Note: the PDK is modified. The flow below ran on ASAP7 with modified .lib files, in which the cells' delays, pin capacitances and power were randomly rescaled. The results are therefore not those of the original ASAP7. The other PDK files (.lef, .gds, wire RC) are unchanged.

$ cat src/rtl/rr_arbiter.sv
// ---------------------------------------------------------------------------
// rr_arbiter
//
// Round-robin arbiter with a bounded grant tenure. One requester at a time is
// given ownership of a shared resource. The owner keeps its grant until the
// resource signals completion with a single-cycle 'done' pulse, or until
// MAX_HOLD cycles have gone by without one. In the second case the grant is
// revoked and 'timeout' pulses for one cycle. After every release the priority
// pointer moves to the requester just after the previous owner, so every
// active requester is served in turn.
//
// Parameters
//   WIDTH_LOG  log2 of the requester count N (1..7)
//   MAX_HOLD   maximum grant tenure in cycles (2..255)
//
// Ports
//   clk        sole clock, rising edge
//   rst_n      asynchronous active-low reset
//   req        [N-1:0] request vector, bit i = requester i wants the resource
//   done       single-cycle pulse from the resource: the owner has finished
//   gnt        [N-1:0] registered grant, all-zero or one-hot
//   gnt_idx    [7:0] registered binary index of the owner, zero-extended;
//              keeps its last value while no grant is held
//   gnt_valid  registered, high while a grant is held
//   timeout    registered single-cycle pulse, grant revoked by the hold limit
// ---------------------------------------------------------------------------
module rr_arbiter #(
  parameter int WIDTH_LOG = 2,
  parameter int MAX_HOLD  = 16,
  localparam int N        = 1 << WIDTH_LOG
) (
  input  logic           clk,
  input  logic           rst_n,
  input  logic [N-1:0]   req,
  input  logic           done,
  output logic [N-1:0]   gnt,
  output logic [7:0]     gnt_idx,
  output logic           gnt_valid,
  output logic           timeout
);

  typedef enum logic {
    IDLE = 1'b0,
    BUSY = 1'b1
  } state_t;

  localparam logic [N-1:0] ONE_HOT_BASE = {{(N-1){1'b0}}, 1'b1};
  localparam logic [7:0]   HOLD_LIMIT   = 8'(MAX_HOLD);

  state_t                 state;
  logic [WIDTH_LOG-1:0]   ptr;
  logic [7:0]             hold_cnt;

  logic [WIDTH_LOG-1:0]   win_idx;
  logic                   win_found;
  logic [WIDTH_LOG-1:0]   cand;
  logic                   release_now;
  logic [WIDTH_LOG-1:0]   next_ptr;

  // Winner search, walking offsets from ptr downward so the smallest offset
  // is assigned last and wins. The sum wraps at N, which is exactly the
  // "first at or above ptr, otherwise first below ptr" order.
  always_comb begin
    win_idx   = '0;
    win_found = 1'b0;
    cand      = '0;
    for (int j = N - 1; j >= 0; j--) begin
      cand = ptr + WIDTH_LOG'(j);
      if (req[cand]) begin
        win_idx   = cand;
        win_found = 1'b1;
      end
    end
  end

  // A grant ends on done or on reaching the hold limit. The pointer moves
  // one past the owner; the WIDTH_LOG-bit add gives the modular wrap.
  always_comb begin
    release_now = done || (hold_cnt == HOLD_LIMIT);
    next_ptr    = gnt_idx[WIDTH_LOG-1:0] + WIDTH_LOG'(1);
  end

  // Main FSM. A release always lands in IDLE, and IDLE only grants on the
  // following edge, so successive grants are always separated by one idle
  // cycle. Timeout defaults low every cycle so it can only ever be a
  // one-cycle pulse; when done and the hold limit coincide, done wins and
  // no pulse is raised.
  always_ff @(posedge clk or negedge rst_n) begin
    if (!rst_n) begin
      state     <= IDLE;
      ptr       <= '0;
      hold_cnt  <= 8'd0;
      gnt       <= '0;
      gnt_idx   <= 8'd0;
      gnt_valid <= 1'b0;
      timeout   <= 1'b0;
    end else begin
      timeout <= 1'b0;
      case (state)
        IDLE: begin
          if (win_found) begin
            gnt       <= ONE_HOT_BASE << win_idx;
            gnt_idx   <= 8'(win_idx);
            gnt_valid <= 1'b1;
            hold_cnt  <= 8'd1;
            state     <= BUSY;
          end else begin
            gnt       <= '0;
            gnt_valid <= 1'b0;
          end
        end
        BUSY: begin
          if (release_now) begin
            gnt       <= '0;
            gnt_valid <= 1'b0;
            ptr       <= next_ptr;
            hold_cnt  <= 8'd0;
            timeout   <= !done;
            state     <= IDLE;
          end else begin
            hold_cnt  <= hold_cnt + 8'd1;
          end
        end
        default: begin
          state <= IDLE;
        end
      endcase
    end
  end

endmodule
$ cat config.mk
export PLATFORM = asap7
export DESIGN_NAME = rr_arbiter
export DESIGN_NICKNAME = d
export VERILOG_FILES = /design/src/rtl/rr_arbiter.sv
export SDC_FILE = /design/constraint.sdc
export NUM_CORES = 1
export LEC_CHECK = 0
export ABC_CLOCK_PERIOD_IN_PS = 207
export BC_NLDM_LIB_FILES = /design/modified/asap7sc7p5t_AO_RVT_FF_nldm_211120.lib /design/modified/asap7sc7p5t_INVBUF_RVT_FF_nldm_220122.lib /design/modified/asap7sc7p5t_OA_RVT_FF_nldm_211120.lib /design/modified/asap7sc7p5t_SIMPLE_RVT_FF_nldm_211120.lib /design/modified/asap7sc7p5t_SEQ_RVT_FF_nldm_220123.lib
export BUFFER_PORTS_ARGS = -buffer_cell BUFx4_ASAP7_75t_R
export CAP_MARGIN = 20
export CORE_ASPECT_RATIO = 2
export CORE_UTILIZATION = 52
export CORNER = BC
export CTS_BUF_LIST = BUFx4_ASAP7_75t_R BUFx8_ASAP7_75t_R
export DETAILED_ROUTE_END_ITERATION = 8
export GPL_TIMING_DRIVEN = 0
export PLACE_DENSITY = 0.89
export SLEW_MARGIN = 20
export SYNTH_ARGS = -nofsm -noshare
export SYNTH_HDL_FRONTEND = slang
export SYNTH_SLANG_ARGS = --single-unit
$ cat constraint.sdc
# times in ps, capacitances in fF
create_clock -name clk -period 207 [get_ports clk]
set_input_delay 10.35 -clock clk [delete_from_list [all_inputs] [get_ports clk]]
set_output_delay 10.35 -clock clk [all_outputs]
set_load 2 [all_outputs]
$ cat asap7_excerpts/config.mk
# Some lines of asap7/config.mk
# A value set with ?= is a default, which the design's own settings replace.
export DONT_USE_CELLS          = *x1p*_ASAP7* *xp*_ASAP7*
export DONT_USE_CELLS          += SDF* ICG*
export PLACE_DENSITY ?= 0.60
export MIN_ROUTING_LAYER       ?= M2
export MIN_CLK_ROUTING_LAYER   ?= M4
export MAX_ROUTING_LAYER       ?= M7
$ cat asap7_excerpts/tech.lef
# Some lines of asap7/lef/asap7_tech_1x_201209.lef
LAYER M1
  TYPE ROUTING ;
  DIRECTION VERTICAL ;
  PITCH 0.036 ;
  WIDTH 0.018 ;
END M1
LAYER M2
  TYPE ROUTING ;
  DIRECTION HORIZONTAL ;
  WIDTH 0.018 ;
  PITCH 0.045 0.036 ;
END M2
LAYER M3
  TYPE ROUTING ;
  DIRECTION VERTICAL ;
  PITCH 0.036 ;
  WIDTH 0.018 ;
END M3
LAYER M4
  TYPE ROUTING ;
  DIRECTION HORIZONTAL ;
  PITCH 0.048 ;
  WIDTH 0.024 ;
END M4
LAYER M5
  TYPE ROUTING ;
  DIRECTION VERTICAL ;
  PITCH 0.048 ;
  WIDTH 0.024 ;
END M5
LAYER M6
  TYPE ROUTING ;
  DIRECTION HORIZONTAL ;
  PITCH 0.064 ;
  WIDTH 0.032 ;
END M6
LAYER M7
  TYPE ROUTING ;
  DIRECTION VERTICAL ;
  PITCH 0.064 ;
  WIDTH 0.032 ;
  TYPE ROUTING ;
  DIRECTION VERTICAL ;
END M7
# Some lines of asap7/lef/asap7sc7p5t_28_R_1x_220121a.lef
SITE asap7sc7p5t
  CLASS CORE ;
  SIZE 0.054 BY 0.270 ;
END asap7sc7p5t
$ cat asap7_excerpts/setRC.tcl
# Some lines of asap7/setRC.tcl
# Resistance in kohm and capacitance in fF, per um of wire. Final timing uses extracted values instead.
set_layer_rc -layer M2 -resistance 4.62311E-02 -capacitance 1.84542E-01
set_layer_rc -layer M3 -resistance 3.63251E-02 -capacitance 1.53955E-01
set_layer_rc -layer M4 -resistance 2.03083E-02 -capacitance 1.89434E-01
set_layer_rc -layer M5 -resistance 1.93005E-02 -capacitance 1.71593E-01
set_layer_rc -layer M6 -resistance 1.18619E-02 -capacitance 1.76146E-01
set_layer_rc -layer M7 -resistance 1.25311E-02 -capacitance 1.47030E-01
set_wire_rc -signal -resistance 3.23151E-02 -capacitance 1.73323E-01
set_wire_rc -clock -resistance 5.13971E-02 -capacitance 1.44549E-01
$ cat asap7_excerpts/modified/cells.lib
/* modified .lib: these are not the original PDK's values */
/* An excerpt, not the whole library; the values are the modified ones that the flow read. Cells:
   for some kinds of gate, the type with the most instances after synthesis (run 1). It also covers
   part of the worst setup path after layout (run 1). Delay tables are given for some arcs of that
   path, cut to the rows and columns near its slews and loads. Of an arc's conditions, only those
   that set its delay on the path are kept. Further tables are examples, with their first few index
   points only. Units and nominal conditions, the same in each file, are given once. Other cells,
   attributes and tables are omitted. */
/* /design/modified/asap7sc7p5t_AO_RVT_FF_nldm_211120.lib (modified) */
library (asap7sc7p5t_AO_RVT_FF_nldm_211120) {
  delay_model : table_lookup;
  capacitive_load_unit (1,ff);
  leakage_power_unit : "1pW";
  time_unit : "1ps";
  voltage_unit : "1V";
  nom_voltage : 0.77;
  lu_table_template (delay_template_7x7_x1) {
    variable_1 : input_net_transition;
    variable_2 : total_output_net_capacitance;
  }
  cell (AO21x1_ASAP7_75t_R) {
    area : 0.08748;
    leakage_power () {
      value : 59.871;
    }
    pin (Y) {
      direction : output;
      function : "(A1 * A2) + (B)";
      timing () {
        related_pin : "A1";
        timing_sense : positive_unate;
        timing_type : combinational;
        cell_rise (delay_template_7x7_x1) {
          index_1 ("5, 10");
          index_2 ("0.72, 1.44");
          values ( \
            "17.2277, 20.4058", \
            "18.4544, 21.6377" \
          );
        }
      }
    }
    pin (A1) {
      direction : input;
      capacitance : 0.657208;
    }
    pin (A2) {
      direction : input;
      capacitance : 0.672223;
    }
    pin (B) {
      direction : input;
      capacitance : 0.672531;
    }
  }
}
/* /design/modified/asap7sc7p5t_INVBUF_RVT_FF_nldm_220122.lib (modified) */
library (asap7sc7p5t_INVBUF_RVT_FF_nldm_211120) {
  lu_table_template (delay_template_7x7_x1) {
    variable_1 : input_net_transition;
    variable_2 : total_output_net_capacitance;
  }
  power_lut_template (power_template_7x7_x1) {
    variable_1 : input_transition_time;
    variable_2 : total_output_net_capacitance;
  }
  cell (BUFx2_ASAP7_75t_R) {
    area : 0.0729;
    leakage_power () {
      value : 68.7131;
    }
    pin (Y) {
      direction : output;
      function : "A";
    }
    pin (A) {
      direction : input;
      capacitance : 0.605894;
    }
  }
  cell (BUFx6f_ASAP7_75t_R) {
    area : 0.1458;
    pin (Y) {
      direction : output;
      function : "A";
      timing () {
        related_pin : "A";
        timing_sense : positive_unate;
        timing_type : combinational;
        cell_fall (delay_template_7x7_x1) {
          index_1 ("20, 40");
          index_2 ("2.88, 5.76, 11.52, 23.04");
          values ( \
            "19.5643, 21.5208, 24.7461, 30.5168", \
            "24.8171, 26.8821, 30.2569, 36.1522" \
          );
        }
      }
    }
    pin (A) {
      direction : input;
      capacitance : 1.39982;
    }
  }
  cell (INVx1_ASAP7_75t_R) {
    area : 0.04374;
    leakage_power () {
      value : 29.6807;
    }
    pin (Y) {
      direction : output;
      function : "!A";
      timing () {
        related_pin : "A";
        timing_sense : negative_unate;
        timing_type : combinational;
        cell_rise (delay_template_7x7_x1) {
          index_1 ("5, 10");
          index_2 ("0.72, 1.44");
          values ( \
            "8.03097, 11.0846", \
            "10.3164, 13.685" \
          );
        }
      }
      internal_power () {
        related_pin : "A";
        rise_power (power_template_7x7_x1) {
          index_1 ("5, 10");
          index_2 ("0.72, 1.44, 2.88");
          values ( \
            "0.131136, 0.135058, 0.138276", \
            "0.126261, 0.128622, 0.131011" \
          );
        }
      }
    }
    pin (A) {
      direction : input;
      capacitance : 0.868319;
    }
  }
}
/* /design/modified/asap7sc7p5t_OA_RVT_FF_nldm_211120.lib (modified) */
library (asap7sc7p5t_OA_RVT_FF_nldm_211120) {
  lu_table_template (delay_template_7x7_x1) {
    variable_1 : input_net_transition;
    variable_2 : total_output_net_capacitance;
  }
  power_lut_template (power_template_7x7_x1) {
    variable_1 : input_transition_time;
    variable_2 : total_output_net_capacitance;
  }
  cell (OA211x2_ASAP7_75t_R) {
    area : 0.11664;
    leakage_power () {
      value : 83.5012;
    }
    pin (Y) {
      direction : output;
      function : "(A1 * B * C) + (A2 * B * C)";
      timing () {
        related_pin : "B";
        timing_sense : positive_unate;
        timing_type : combinational;
        when : "(A1 * A2 * C)";
        cell_fall (delay_template_7x7_x1) {
          index_1 ("10, 20");
          index_2 ("1.44, 2.88, 5.76");
          values ( \
            "40.7317, 45.0451, 51.9206", \
            "45.4233, 49.7429, 56.621" \
          );
        }
      }
      internal_power () {
        related_pin : "C";
        when : "(!A1 * A2 * B)";
        rise_power (power_template_7x7_x1) {
          index_1 ("5, 10, 20");
          index_2 ("1.44, 2.88, 5.76");
          values ( \
            "0.200753, 0.206001, 0.214079", \
            "0.198891, 0.203962, 0.212109", \
            "0.196581, 0.200864, 0.203362" \
          );
        }
      }
    }
    pin (A1) {
      direction : input;
      capacitance : 0.616929;
    }
    pin (A2) {
      direction : input;
      capacitance : 0.650278;
    }
    pin (B) {
      direction : input;
      capacitance : 0.498199;
    }
    pin (C) {
      direction : input;
      capacitance : 0.509878;
    }
  }
  cell (OAI21x1_ASAP7_75t_R) {
    area : 0.11664;
    pin (Y) {
      direction : output;
      function : "(!A1 * !A2) + (!B)";
      timing () {
        related_pin : "A1";
        timing_sense : negative_unate;
        timing_type : combinational;
        cell_fall (delay_template_7x7_x1) {
          index_1 ("10, 20, 40");
          index_2 ("0.72, 1.44, 2.88, 5.76");
          values ( \
            "9.76488, 12.305, 16.8346, 25.5692", \
            "11.347, 14.2337, 19.3962, 28.433", \
            "13.4552, 17.1201, 23.1728, 33.6008" \
          );
        }
      }
    }
    pin (A1) {
      direction : input;
      capacitance : 1.4127;
    }
    pin (A2) {
      direction : input;
      capacitance : 1.22997;
    }
    pin (B) {
      direction : input;
      capacitance : 1.57193;
    }
  }
}
/* /design/modified/asap7sc7p5t_SIMPLE_RVT_FF_nldm_211120.lib (modified) */
library (asap7sc7p5t_SIMPLE_RVT_FF_nldm_250407) {
  lu_table_template (delay_template_7x7) {
    variable_1 : input_net_transition;
    variable_2 : total_output_net_capacitance;
  }
  cell (AND4x1_ASAP7_75t_R) {
    area : 0.10206;
    cell_leakage_power : 69.9763;
    leakage_power () {
      value : 69.9763;
    }
    pin (Y) {
      direction : output;
      function : "(A * B * C * D)";
      timing () {
        related_pin : "D";
        timing_sense : positive_unate;
        timing_type : combinational;
        cell_rise (delay_template_7x7) {
          index_1 ("10, 20, 40");
          index_2 ("0.72, 1.44");
          values ( \
            "30.3285, 34.2801", \
            "31.7534, 35.7045", \
            "33.7209, 37.7698" \
          );
        }
      }
    }
    pin (A) {
      direction : input;
      capacitance : 0.62471;
    }
    pin (B) {
      direction : input;
      capacitance : 0.583166;
    }
    pin (C) {
      direction : input;
      capacitance : 0.581505;
    }
    pin (D) {
      direction : input;
      capacitance : 0.598553;
    }
  }
  cell (AND5x2_ASAP7_75t_R) {
    area : 0.2916;
    pin (Y) {
      direction : output;
      function : "(A * B * C * D * E)";
      timing () {
        related_pin : "A";
        timing_sense : positive_unate;
        timing_type : combinational;
        cell_rise (delay_template_7x7) {
          index_1 ("10, 20");
          index_2 ("5.76, 11.52");
          values ( \
            "41.4098, 53.8611", \
            "44.8263, 57.243" \
          );
        }
      }
    }
    pin (A) {
      direction : input;
      capacitance : 1.0323;
    }
    pin (B) {
      direction : input;
      capacitance : 0.98667;
    }
    pin (C) {
      direction : input;
      capacitance : 1.01687;
    }
    pin (D) {
      direction : input;
      capacitance : 0.985236;
    }
    pin (E) {
      direction : input;
      capacitance : 0.974101;
    }
  }
  cell (NAND2x1_ASAP7_75t_R) {
    area : 0.08748;
    cell_leakage_power : 73.753;
    leakage_power () {
      value : 73.753;
    }
    pin (Y) {
      direction : output;
      function : "(!A) + (!B)";
      timing () {
        related_pin : "A";
        timing_sense : negative_unate;
        timing_type : combinational;
        cell_rise (delay_template_7x7) {
          index_1 ("5, 10");
          index_2 ("0.72, 1.44, 2.88");
          values ( \
            "8.22024, 10.3426, 14.4683", \
            "9.95762, 12.0927, 16.2464" \
          );
        }
      }
    }
    pin (A) {
      direction : input;
      capacitance : 1.26241;
    }
    pin (B) {
      direction : input;
      capacitance : 1.26424;
    }
  }
  cell (NOR2x1_ASAP7_75t_R) {
    area : 0.08748;
    cell_leakage_power : 70.6443;
    leakage_power () {
      value : 70.6443;
    }
    pin (Y) {
      direction : output;
      function : "(!A * !B)";
      timing () {
        related_pin : "A";
        timing_sense : negative_unate;
        timing_type : combinational;
        cell_rise (delay_template_7x7) {
          index_1 ("5, 10");
          index_2 ("0.72, 1.44, 2.88");
          values ( \
            "6.38392, 8.16131, 11.6376", \
            "7.53061, 9.36473, 12.8585" \
          );
        }
      }
    }
    pin (A) {
      direction : input;
      capacitance : 1.25286;
    }
    pin (B) {
      direction : input;
      capacitance : 1.26982;
    }
  }
  cell (OR2x2_ASAP7_75t_R) {
    area : 0.08748;
    cell_leakage_power : 104.663;
    leakage_power () {
      value : 104.663;
    }
    pin (Y) {
      direction : output;
      function : "(A) + (B)";
      timing () {
        related_pin : "A";
        timing_sense : positive_unate;
        timing_type : combinational;
        cell_rise (delay_template_7x7) {
          index_1 ("5, 10, 20");
          index_2 ("1.44, 2.88, 5.76");
          values ( \
            "17.569, 20.466, 25.5731", \
            "19.4886, 22.3781, 27.4947", \
            "23.1067, 25.9961, 31.0991" \
          );
        }
      }
    }
    pin (A) {
      direction : input;
      capacitance : 0.786543;
    }
    pin (B) {
      direction : input;
      capacitance : 0.783698;
    }
  }
  cell (TIEHIx1_ASAP7_75t_R) {
    area : 0.04374;
    cell_leakage_power : 1.30592;
    leakage_power () {
      value : 1.30592;
    }
    pin (H) {
      direction : output;
      function : "1";
    }
  }
  cell (XNOR2x2_ASAP7_75t_R) {
    area : 0.16038;
    cell_leakage_power : 157.452;
    leakage_power () {
      value : 157.452;
    }
    pin (Y) {
      direction : output;
      function : "(A * B) + (!A * !B)";
      timing () {
        related_pin : "A";
        timing_sense : non_unate;
        timing_type : combinational;
        cell_rise (delay_template_7x7) {
          index_1 ("5, 10, 20");
          index_2 ("1.44, 2.88, 5.76");
          values ( \
            "26.5412, 29.4435, 34.6541", \
            "28.0201, 30.9293, 36.1347", \
            "30.6085, 33.514, 38.7328" \
          );
        }
      }
    }
    pin (A) {
      direction : input;
      capacitance : 1.12553;
    }
    pin (B) {
      direction : input;
      capacitance : 1.05491;
    }
  }
}
/* /design/modified/asap7sc7p5t_SEQ_RVT_FF_nldm_220123.lib (modified) */
library (asap7sc7p5t_SEQ_RVT_FF_nldm_220123) {
  lu_table_template (delay_template_7x7) {
    variable_1 : input_net_transition;
    variable_2 : total_output_net_capacitance;
  }
  power_lut_template (passive_power_template_7x1) {
    variable_1 : input_transition_time;
  }
  cell (DFFASRHQNx1_ASAP7_75t_R) {
    area : 0.37908;
    leakage_power () {
      value : 291.727;
    }
    pin (QN) {
      direction : output;
      function : "IQN";
      timing () {
        related_pin : "CLK";
        timing_sense : non_unate;
        timing_type : rising_edge;
        cell_rise (delay_template_7x7) {
          index_1 ("20, 40, 80");
          index_2 ("0.72, 1.44, 2.88, 5.76");
          values ( \
            "46.9302, 50.9685, 57.6169, 68.6509", \
            "51.4223, 55.4449, 62.0951, 73.1284", \
            "57.2736, 61.316, 67.9621, 78.9887" \
          );
        }
      }
    }
    pin (CLK) {
      direction : input;
      capacitance : 0.603782;
      internal_power () {
        when : "(!D * !RESETN * !SETN * !QN)";
        rise_power (passive_power_template_7x1) {
          index_1 ("5, 10, 20");
          values ( \
            "0.26091, 0.257135, 0.253478" \
          );
        }
      }
    }
    pin (D) {
      direction : input;
      capacitance : 0.748115;
    }
    pin (RESETN) {
      direction : input;
      capacitance : 0.963491;
    }
    pin (SETN) {
      direction : input;
      capacitance : 1.39735;
    }
    ff (IQN,IQNN) {
      clear : "!SETN";
      clocked_on : "CLK";
      next_state : "!D";
      preset : "!RESETN";
    }
  }
}
# results with the modified .lib
After elaboration in Yosys (flattened, before gate mapping)
Cells that the tools add are included.
- flip-flop bits (word level): 19
- input port bits: 7
- output and inout bits: 14
- logic and storage cells: 54
- $add $sub $neg: 5
- magnitude comparators: 4
- equal/unequal tests: 3
- shifts and indexed selects: 1
- multiplexer cells: 29
- bitwise operators: 1
- reductions and logical operators: 4
- operators by type and width (kind ; number):
    two-way mux 8 bit ; 2
    case mux 8 bit (2 select lines) ; 1
    two-way mux 1 bit ; 13
    < comparator 2 x 3 -> 1 bit (second input constant) ; 4
    adder 8 x 1 -> 8 bit (second input constant) ; 1
    binary-select mux 1 bit (select 2 bit) ; 4
    == test 8 x 5 -> 1 bit (second input constant) ; 1
    two-way mux 2 bit ; 4
    two-way mux 4 bit ; 2
    case mux 4 bit (2 select lines) ; 1
    adder 2 x 1 -> 2 bit (second input constant) ; 2
    adder 2 bit (second input constant) ; 2
    case mux 1 bit (2 select lines) ; 2
    AND reduction 2 bit ; 2
    << shifter 1 x 2 -> 4 bit (first input constant) ; 1
    inequality test 2 x 1 -> 1 bit (second input constant) ; 1
    inequality test 2 bit (second input constant) ; 1
    zero test 1 bit ; 1
    logical OR 1 bit ; 1
    NOT 1 bit ; 1

Logic depth before layout (Yosys ltp)
Gate-level depths: netlist (run 1).
- word-level depth: 10
- gate-level depth with buffers: 5
- mapped depth without buffers: 4

Worst setup path after synthesis (run 1)
No wires, ideal clock.
- path type: register to register
- start: register hold_cnt[2]
- end: register gnt_valid
- setup time: 8.2 ps
- arrival: 225.8 ps
- data required time: 198.8 ps
- setup slack: -27.0 ps
- stages on the path, launching flop included: 6
- buffers on the path: 1
- period minus slack after synthesis: 234.0 ps
- cells stage by stage: DFFASRHQNx1 -> AND4x1 -> AND5x2 -> OAI21x1 -> BUFx6f -> OA211x2
- longest elaborated chain between the ends: 3
- RTL lines (what ; RTL line ; source):
    start, declared ; 52 ; logic [7:0] hold_cnt;
    start signal, assigned ; 121 ; hold_cnt <= hold_cnt + 8'd1;
    == test 8 x 5 -> 1 bit ; 79 ; release_now = done || (hold_cnt == HOLD_LIMIT);
    logical OR 1 bit ; 79 ;
    inequality test 2 x 1 -> 1 bit (no source line) ; - ;
    end signal, assigned ; 95 ; gnt_valid <= 1'b0;
    end signal, assigned ; 104 ; gnt_valid <= 1'b1;
    end signal, assigned ; 109 ; gnt_valid <= 1'b0;
    end, declared ; 38 ; output logic gnt_valid,
No other way between the ends.
A chain may end at the register's enable or synchronous reset.

Worst setup path after layout (run 1)
- start: register hold_cnt[5]
- end: register gnt_valid
Same word-level chain as after synthesis.

The excerpt's cells in the synthesized netlist (run 1)
- cells by type (cell ; number ; area (µm²)):
    DFFASRHQNx1 ; 19 ; 7.203
    INVx1 ; 19 ; 0.831
    OA211x2 ; 10 ; 1.166
    BUFx2 ; 8 ; 0.583
    AO21x1 ; 6 ; 0.525
    NOR2x1 ; 5 ; 0.437
    XNOR2x2 ; 4 ; 0.642
    OAI21x1 ; 4 ; 0.467
    OR2x2 ; 4 ; 0.350
    AND4x1 ; 3 ; 0.306
    NAND2x1 ; 2 ; 0.175
    AND5x2 ; 1 ; 0.292
    BUFx6f ; 1 ; 0.146
    TIEHIx1 ; 1 ; 0.044
    other types (16) ; 31 ; 3.572
    total ; 118 ; 16.738

Cell delays on the worst setup path of the routed design (run 1)
Extracted parasitics: loads include the wires, and delays are computed at the effective capacitance, not at the whole load.
- path type: register to register
- clock arrival at the launching flip-flop: 47.6 ps
- arcs (cell ; arc ; edges ; input wire delay (ps) ; slew at the input (ps) ; fanout ; load capacitance (fF) ; cell delay (ps)):
    DFFASRHQNx1 ; CLK->QN ; rise->rise ; 0.0 ; 21.3 ; 2 ; 1.58 ; 51.9
    AND4x1 ; D->Y ; rise->rise ; 0.1 ; 22.0 ; 1 ; 1.40 ; 35.6
    AND5x2 ; A->Y ; rise->rise ; 0.2 ; 19.9 ; 2 ; 3.00 ; 38.7
    OAI21x1 ; A1->Y ; rise->fall ; 0.6 ; 23.3 ; 2 ; 2.14 ; 17.2
    BUFx6f ; A->Y ; fall->fall ; 0.1 ; 25.9 ; 9 ; 8.66 ; 24.4
    OA211x2 ; B->Y ; fall->fall ; 1.3 ; 14.6 ; 1 ; 0.88 ; 41.2
- arrival: 259.0 ps
- data required time: 251.8 ps
- setup slack: -7.2 ps

# results with the modified .lib
==> impl_metrics.csv, run 1 <==
group,metric,value,unit
clocking,path_clk_slew,21,ps
drt,wl_m4,18,µm
drt,drtIter0Drc,10,
sta,timing.final.crit_share,103,%
placement,dpl_cell_area,20.9,µm²
critical_path,cp_max_fo,9,
drt,vias_per_cell,5.35,
floorplanning,die_h,10.0,µm
drt,m2_length,93,µm
floorplanning,core-area,30.9,µm²
layout,final_area,22.8,µm²
sta,period_minus_slack,214,ps
drt,vias,1251,
critical_path,timing.rr.start,"hold_cnt[5]",
logic_synthesis,synth_area,16.7,µm²
critical_path,crit_path_start_kind,"register",
critical_path,r2r_setup_slack,-7,ps
logic_synthesis,ys_warn_count,1,
drt,drc,0,
floorplanning,rows,29,
sta,skew,2.18,ps
drt,drtAntennaViolNets,0,
clocking,tritoncts,"done",
floorplanning,io_pins,21,
outcome,status,"finished with violations",
clocking,clk_path_buf_depth,2,
sta,tightest_slew,81.0,ps
sta,hold_viol,0,
sta,rsz0062_at_grt,"yes",
clocking,clkLatencyLatePin,48,ps
logic_synthesis,syn_avg_cell_area,0.142,µm²
sta,setup_viol,2,
placement,gp_congestion,0.504,
logic_synthesis,ys_seq_elements,19,
critical_path,critPathArrivalTime,259,ps
layout,drive_gt1_share,43.2,%
sta,final.setup.worst_slack,-7.24,ps
layout,layout_common_cells,"DFFASRHQNx1, TIEHIx1, INVx1, BUFx4, BUFx3",
layout,antennaDiodeCount,0,
layout,fin_nets,184,
drt,m3WireLength,205,µm
floorplanning,die_w,6.01,µm
critical_path,worst-setup-path-type,"register to register",
placement,port_buffers,14,
floorplanning,die_area,60.2,µm²
floorplanning,start_util,54.2,%
clocking,cts_buffers,3,
drt,drtPass1Iterations,3,
sta,slew_headroom,74.7,%
logic_synthesis,syn_inst,118,
grt,grt_pass1_wl,547,µm
grt,grt_max_degree,20,
critical_path,critPathCaptureType,"register",
critical_path,reg2reg_depth,5,
outcome,violations,"setup timing",
power,p_leak,0.0115,µW
sta,timing.setup.tns,-11.6,ps
sta,max_freq,4.67,GHz
clocking,cts_root_buf,"BUFx4",
power,powerDensity,16400,nW/µm²
layout,fill_cells,163,
critical_path,reg2reg_to,"gnt_valid",
hold_path,min_path_type,"primary input to asynchronous set/reset pin",
drt,drt-wirelength-per-cell,1.44,µm
drt,highest_layer,"M5",
clocking,cts_sinks,19,
logic_synthesis,synthDistinctLibCells,30,
layout,syn_to_final_growth,36.4,%
placement,dp_hpwl,252,µm
grt,grtUsageTotal,7.33,%
power,ir_drop,3470,µV
clocking,htree_levels,1,
job,max_cap_violations,0,
grt,grt_pass1_vias,1255,
sta,final-max-slew-violation-count,0,
grt,grt-ovfl-total,0,
critical_path,critPathRequiredTime,252,ps
logic_synthesis,yosysSeqAreaShare,43.0,%
drt,routed_wl,336,µm
[timing repair]
action / in CTS / in global routing
resized for setup: 1 / 5
hold endpoints to repair: 20 / 0
pin swaps: 5 / 4
hold buffers: 4 / 0
setup buffers: 12 / 2
endpoints found under the setup margin: 13 / 7
[kinds of logic after synthesis]
kind of cell           count (synthesis)  synth area share [%]
AO/OA/AOI/OAI                         36                  25.3
AND/OR/NAND/NOR                       28                  17.3
XOR/XNOR                               4                  3.83
flip-flops                            19                  43.0
other                                  2                 0.523
buffers and inverters                 29                  9.93
[state kept, by name, summed over array words and instances (netlist names)]
signal,flops
state,1
gnt,4
hold_cnt,8
ptr,2
timeout,1
gnt_valid,1
gnt_idx,2
[layer usage]
layer / vias to the layer above / track usage (%)
M1: 490 / -
M2: 672 / 12.0
M3: 66 / 17.5
M4: 23 / 1.80
M5: 0 / 3.64
M6: 0 / 0
M7: - / 0
[power breakdown]
| part | leakage (µW) | switching (µW) | internal, µW |
|---|---|---|---|
| logic | 0.00813 | 96.5 | 75.3 |
| registers | 0.00317 | 19.7 | 104 |
| clock network | 0.000210 | 51.3 | 26.5 |
[worst max-delay path by stage]
stage                      from        end  slack [ps]  cells after the start
CTS                 hold_cnt[6]  gnt_valid          -7                      5
finish              hold_cnt[5]  gnt_valid          -7                      5
floorplan           hold_cnt[2]  gnt_valid         -19                      5
global route        hold_cnt[5]  gnt_valid         -11                      5
detailed placement  hold_cnt[2]  gnt_valid         -33                      5
global placement    hold_cnt[2]  gnt_valid         -31                      5
[synthesized netlist by cell type, drive strengths merged]
| master | count | area share (%) |
|---|---|---|
| INV | 20 | 5.6 |
| DFFASRHQN | 19 | 43 |
| OA211 | 10 | 7.0 |
| BUF | 9 | 4.4 |
| OA21 | 7 | 4.3 |
| AO21 | 6 | 3.1 |
| NOR2 | 5 | 2.6 |
| OAI21 | 4 | 2.8 |
| OR2 | 4 | 2.1 |
| OR3 | 4 | 2.1 |
| XNOR2 | 4 | 3.8 |
| AND3 | 3 | 1.6 |
| AND4 | 3 | 1.8 |
| AND2 | 2 | 1.0 |
| AO22 | 2 | 1.6 |
| AOI21 | 2 | 1.4 |
| NAND2 | 2 | 1.0 |
| OAI22 | 2 | 1.7 |
| AND5 | 1 | 1.7 |
| AO211 | 1 | 1.4 |
| AOI221 | 1 | 1.2 |
| AOI22 | 1 | 0.87 |
| NAND3 | 1 | 0.96 |
| NOR3 | 1 | 0.96 |
| OR4 | 1 | 0.70 |
| OR5 | 1 | 0.70 |
| TIEHI | 1 | 0.26 |
| TIELO | 1 | 0.26 |
[through the flow]
stage	total power, µW	setup slack [ps]	instances	hold WS, ps	utilization, %
6_report	374	-7.24	234	3.74	74.0
5_1_grt	386	-11.2	234	3.39	74.0
4_1_cts	371	-6.91	233	4.49	73.4
3_5_place_dp	284	-32.6	213	19.3	67.6
3_3_place_gp	281	-30.8	213	19.2	67.6
2_1_floorplan	243	-19.1	141	-8.92	-
[critical path: stages, from the launching register on]
cell         delay [ps]
DFFASRHQNx1          52
AND4x1               36
AND5x2               39
OAI21x1              17
BUFx6f               24
OA211x2              41
[layout make-up]
class                      count  area (µm²)  area share, %
buffer                         9       0.816           3.58
multi-input combinational     68        7.79           34.1
tie                           25        1.09           4.79
clock inverter                 1      0.0583          0.255
clock buffer                   3       0.306           1.34
tap                           58        1.69           7.41
inverter                      20       0.962           4.21
timing repair buffer          31        2.92           12.8
sequential                    19        7.20           31.5
Note: power is estimated with default switching activity, not from simulation.
==> inputs of run 2 (changes only) <==
- GPL_TIMING_DRIVEN: 0 -> default
# results with the modified .lib
==> impl_metrics.csv, run 2 (same netlist as run 1, synthesis figures left out) <==
group,metric,value,unit
outcome,status,"complete, no violations",
critical_path,critPathRequiredTime,241,ps
placement,dpl_cell_area,21.9,µm²
critical_path,timing.rr.start,"hold_cnt[4]",
drt,drtIter0Drc,1,
grt,top_usage_layer,"M3",
drt,vias,1320,
power,power.share.clock,21.0,%
floorplanning,rows,29,
power,powerDensity,16400,nW/µm²
sta,period_minus_slack,205,ps
power,power_frac_comb,45.0,%
layout,reg_top3,"hold_cnt (8), gnt (4)",
hold_path,min_path_type,"primary input to asynchronous set/reset pin",
placement,port_buffers,14,
floorplanning,die_w,6.01,µm
critical_path,worst-setup-path-type,"register to register",
drt,drtAntennaViolNets,0,
layout,layout_common_cells,"BUFx3, INVx1, DFFASRHQNx1, TIEHIx1, BUFx4",
clocking,htree_levels,1,
drt,drt-wirelength-per-cell,1.52,µm
drt,vias_per_cell,5.57,
sta,max_freq,4.87,GHz
placement,dp_hpwl,289,µm
drt,m3WireLength,221,µm
drt,drc,0,
layout,syn_to_final_growth,37.6,%
sta,timing.setup.tns,0,ps
critical_path,r2r_setup_slack,2,ps
floorplanning,die_h,10.0,µm
sta,tightest_slew,81.8,ps
grt,grt_util_m4,1.95,%
critical_path,reg2reg_depth,5,
critical_path,reg2reg_to,"hold_cnt[7]",
drt,drtPass1Iterations,2,
clocking,path_clk_slew,23,ps
sta,hold_viol,0,
critical_path,crit_path_start_kind,"register",
grt,grt_pass1_vias,1281,
floorplanning,die_area,60.2,µm²
clocking,cts_root_buf,"BUFx4",
clocking,post_cts_resized,0,
power,p_leak,0.0117,µW
grt,grt_pass1_wl,591,µm
clocking,clk_path_buf_depth,2,
floorplanning,io_pins,21,
drt,m2_length,101,µm
critical_path,cp_slowest_cell,"DFFASRHQNx1",
grt,grtUsagem3,19.7,%
critical_path,crit_chain,"INVx1 -> AND5x2 -> OAI21x1 -> BUFx3 -> AND4x1",
floorplanning,start_util,54.2,%
critical_path,critPathArrivalTime,239,ps
clocking,cts_sinks,19,
clocking,tritoncts,"done",
sta,timing.final.crit_share,99.1,%
grt,grt-ovfl-total,0,
power,swShare,45.1,%
sta,slew_headroom,74.4,%
critical_path,cp_max_fo,4,
drt,routed_wl,360,µm
layout,antennaDiodeCount,0,
layout,stdcell_count,237,
clocking,clkLatencyLatePin,49,ps
layout,layout_commonest_cell,"BUFx3",
grt,grt_max_degree,20,
critical_path,cpPeakStageDelay,55,ps
layout,drive_gt1_share,43.6,%
floorplanning,core-area,30.9,µm²
placement,place_inst,224,
sta,skew,2.62,ps
job,max_cap_violations,0,
critical_path,critPathCaptureType,"register",
drt,wl_m4,22,µm
layout,final_area,23.0,µm²
placement,gp_congestion,0.502,
power,seqPwrFrac,34.0,%
grt,grtUsageTotal,7.92,%
sta,final-max-slew-violation-count,0,
clocking,cts_buffers,3,
grt,gr-usage-m2,12.9,%
power,finalPower,377,µW
power,ir_drop,4320,µV
sta,fin_hold_ws,3.32,ps
sta,rsz0062_at_grt,"yes",
layout,largest_reg_flops,8,
layout,top_register,"hold_cnt",
power,p_switching,170,µW
sta,setup_viol,0,
power,intPower,207,µW
layout,fin_nets,187,
[run 2: cell types whose count changed in the layout (fill, tap and decap cells not counted)]
cell    previous run  this run
INVx1             18        19
INVx3              1         0
BUFx2             10         4
BUFx6f             3         1
BUFx3             13        24
[run 2: cell type report]
cell class | instances | area, µm²
Clock buffer | 3 | 0.306
Clock inverter | 1 | 0.0583
Fill cell | 142 | 7.83
Inverter | 20 | 0.933
Multi-Input combinational cell | 68 | 7.79
Sequential cell | 19 | 7.20
Tap cell | 58 | 1.69
Tie cell | 25 | 1.09
Timing Repair Buffer | 43 | 3.97
[run 2: how the worst max path moves through the flow]
stage | startpoint | to | slack (ps) | cells after the start
6_report | hold_cnt[4] | hold_cnt[7] | 2 | 5
5_1_grt | hold_cnt[4] | hold_cnt[7] | -1 | 5
4_1_cts | hold_cnt[6] | ptr[1] | 2 | 5
3_5_place_dp | hold_cnt[3] | hold_cnt[6] | 0.8 | 4
3_3_place_gp | hold_cnt[6] | gnt_valid | 4 | 4
2_1_floorplan | hold_cnt[2] | gnt_valid | -19 | 5
[run 2: worst max-delay path, delay by kind of cell, from the launching register on]
kind | cells | cell delay [ps]
AO/OA/AOI/OAI | 1 | 24
flip-flops | 1 | 55
buffers and inverters | 2 | 43
AND/OR/NAND/NOR | 2 | 67
[run 2: routing by layer]
layer | vias to the layer above | part of all wire, %
M1 | 496 | -
M2 | 728 | 28
M3 | 75 | 61
M4 | 21 | 6.1
M5 | 0 | 4.2
M6 | 0 | 0
M7 | - | 0
[run 2: repair_timing]
item,in CTS,in global routing
cloned,0,0
hold buffers,4,0
hold endpoints to repair,20,0
setup endpoints to repair,3,6
pin swaps,1,2
setup buffers,1,4
[run 2: power by group through the flow]
stage	clock, µW	sequential [µW]	combinational (µW)
detailed placement	0	131	165
floorplan	0	128	115
global placement	0	129	162
finish	79.1	128	170
global route	81.9	129	177
CTS	78.7	128	167
[run 2: metrics by stage]
stage / setup slack, ps / util, %
floorplan: -19.1 / -
global placement: 4.46 / 70.9
detailed placement: 0.764 / 70.9
CTS: 2.06 / 73.5
global route: -1.03 / 74.6
finish: 1.79 / 74.6
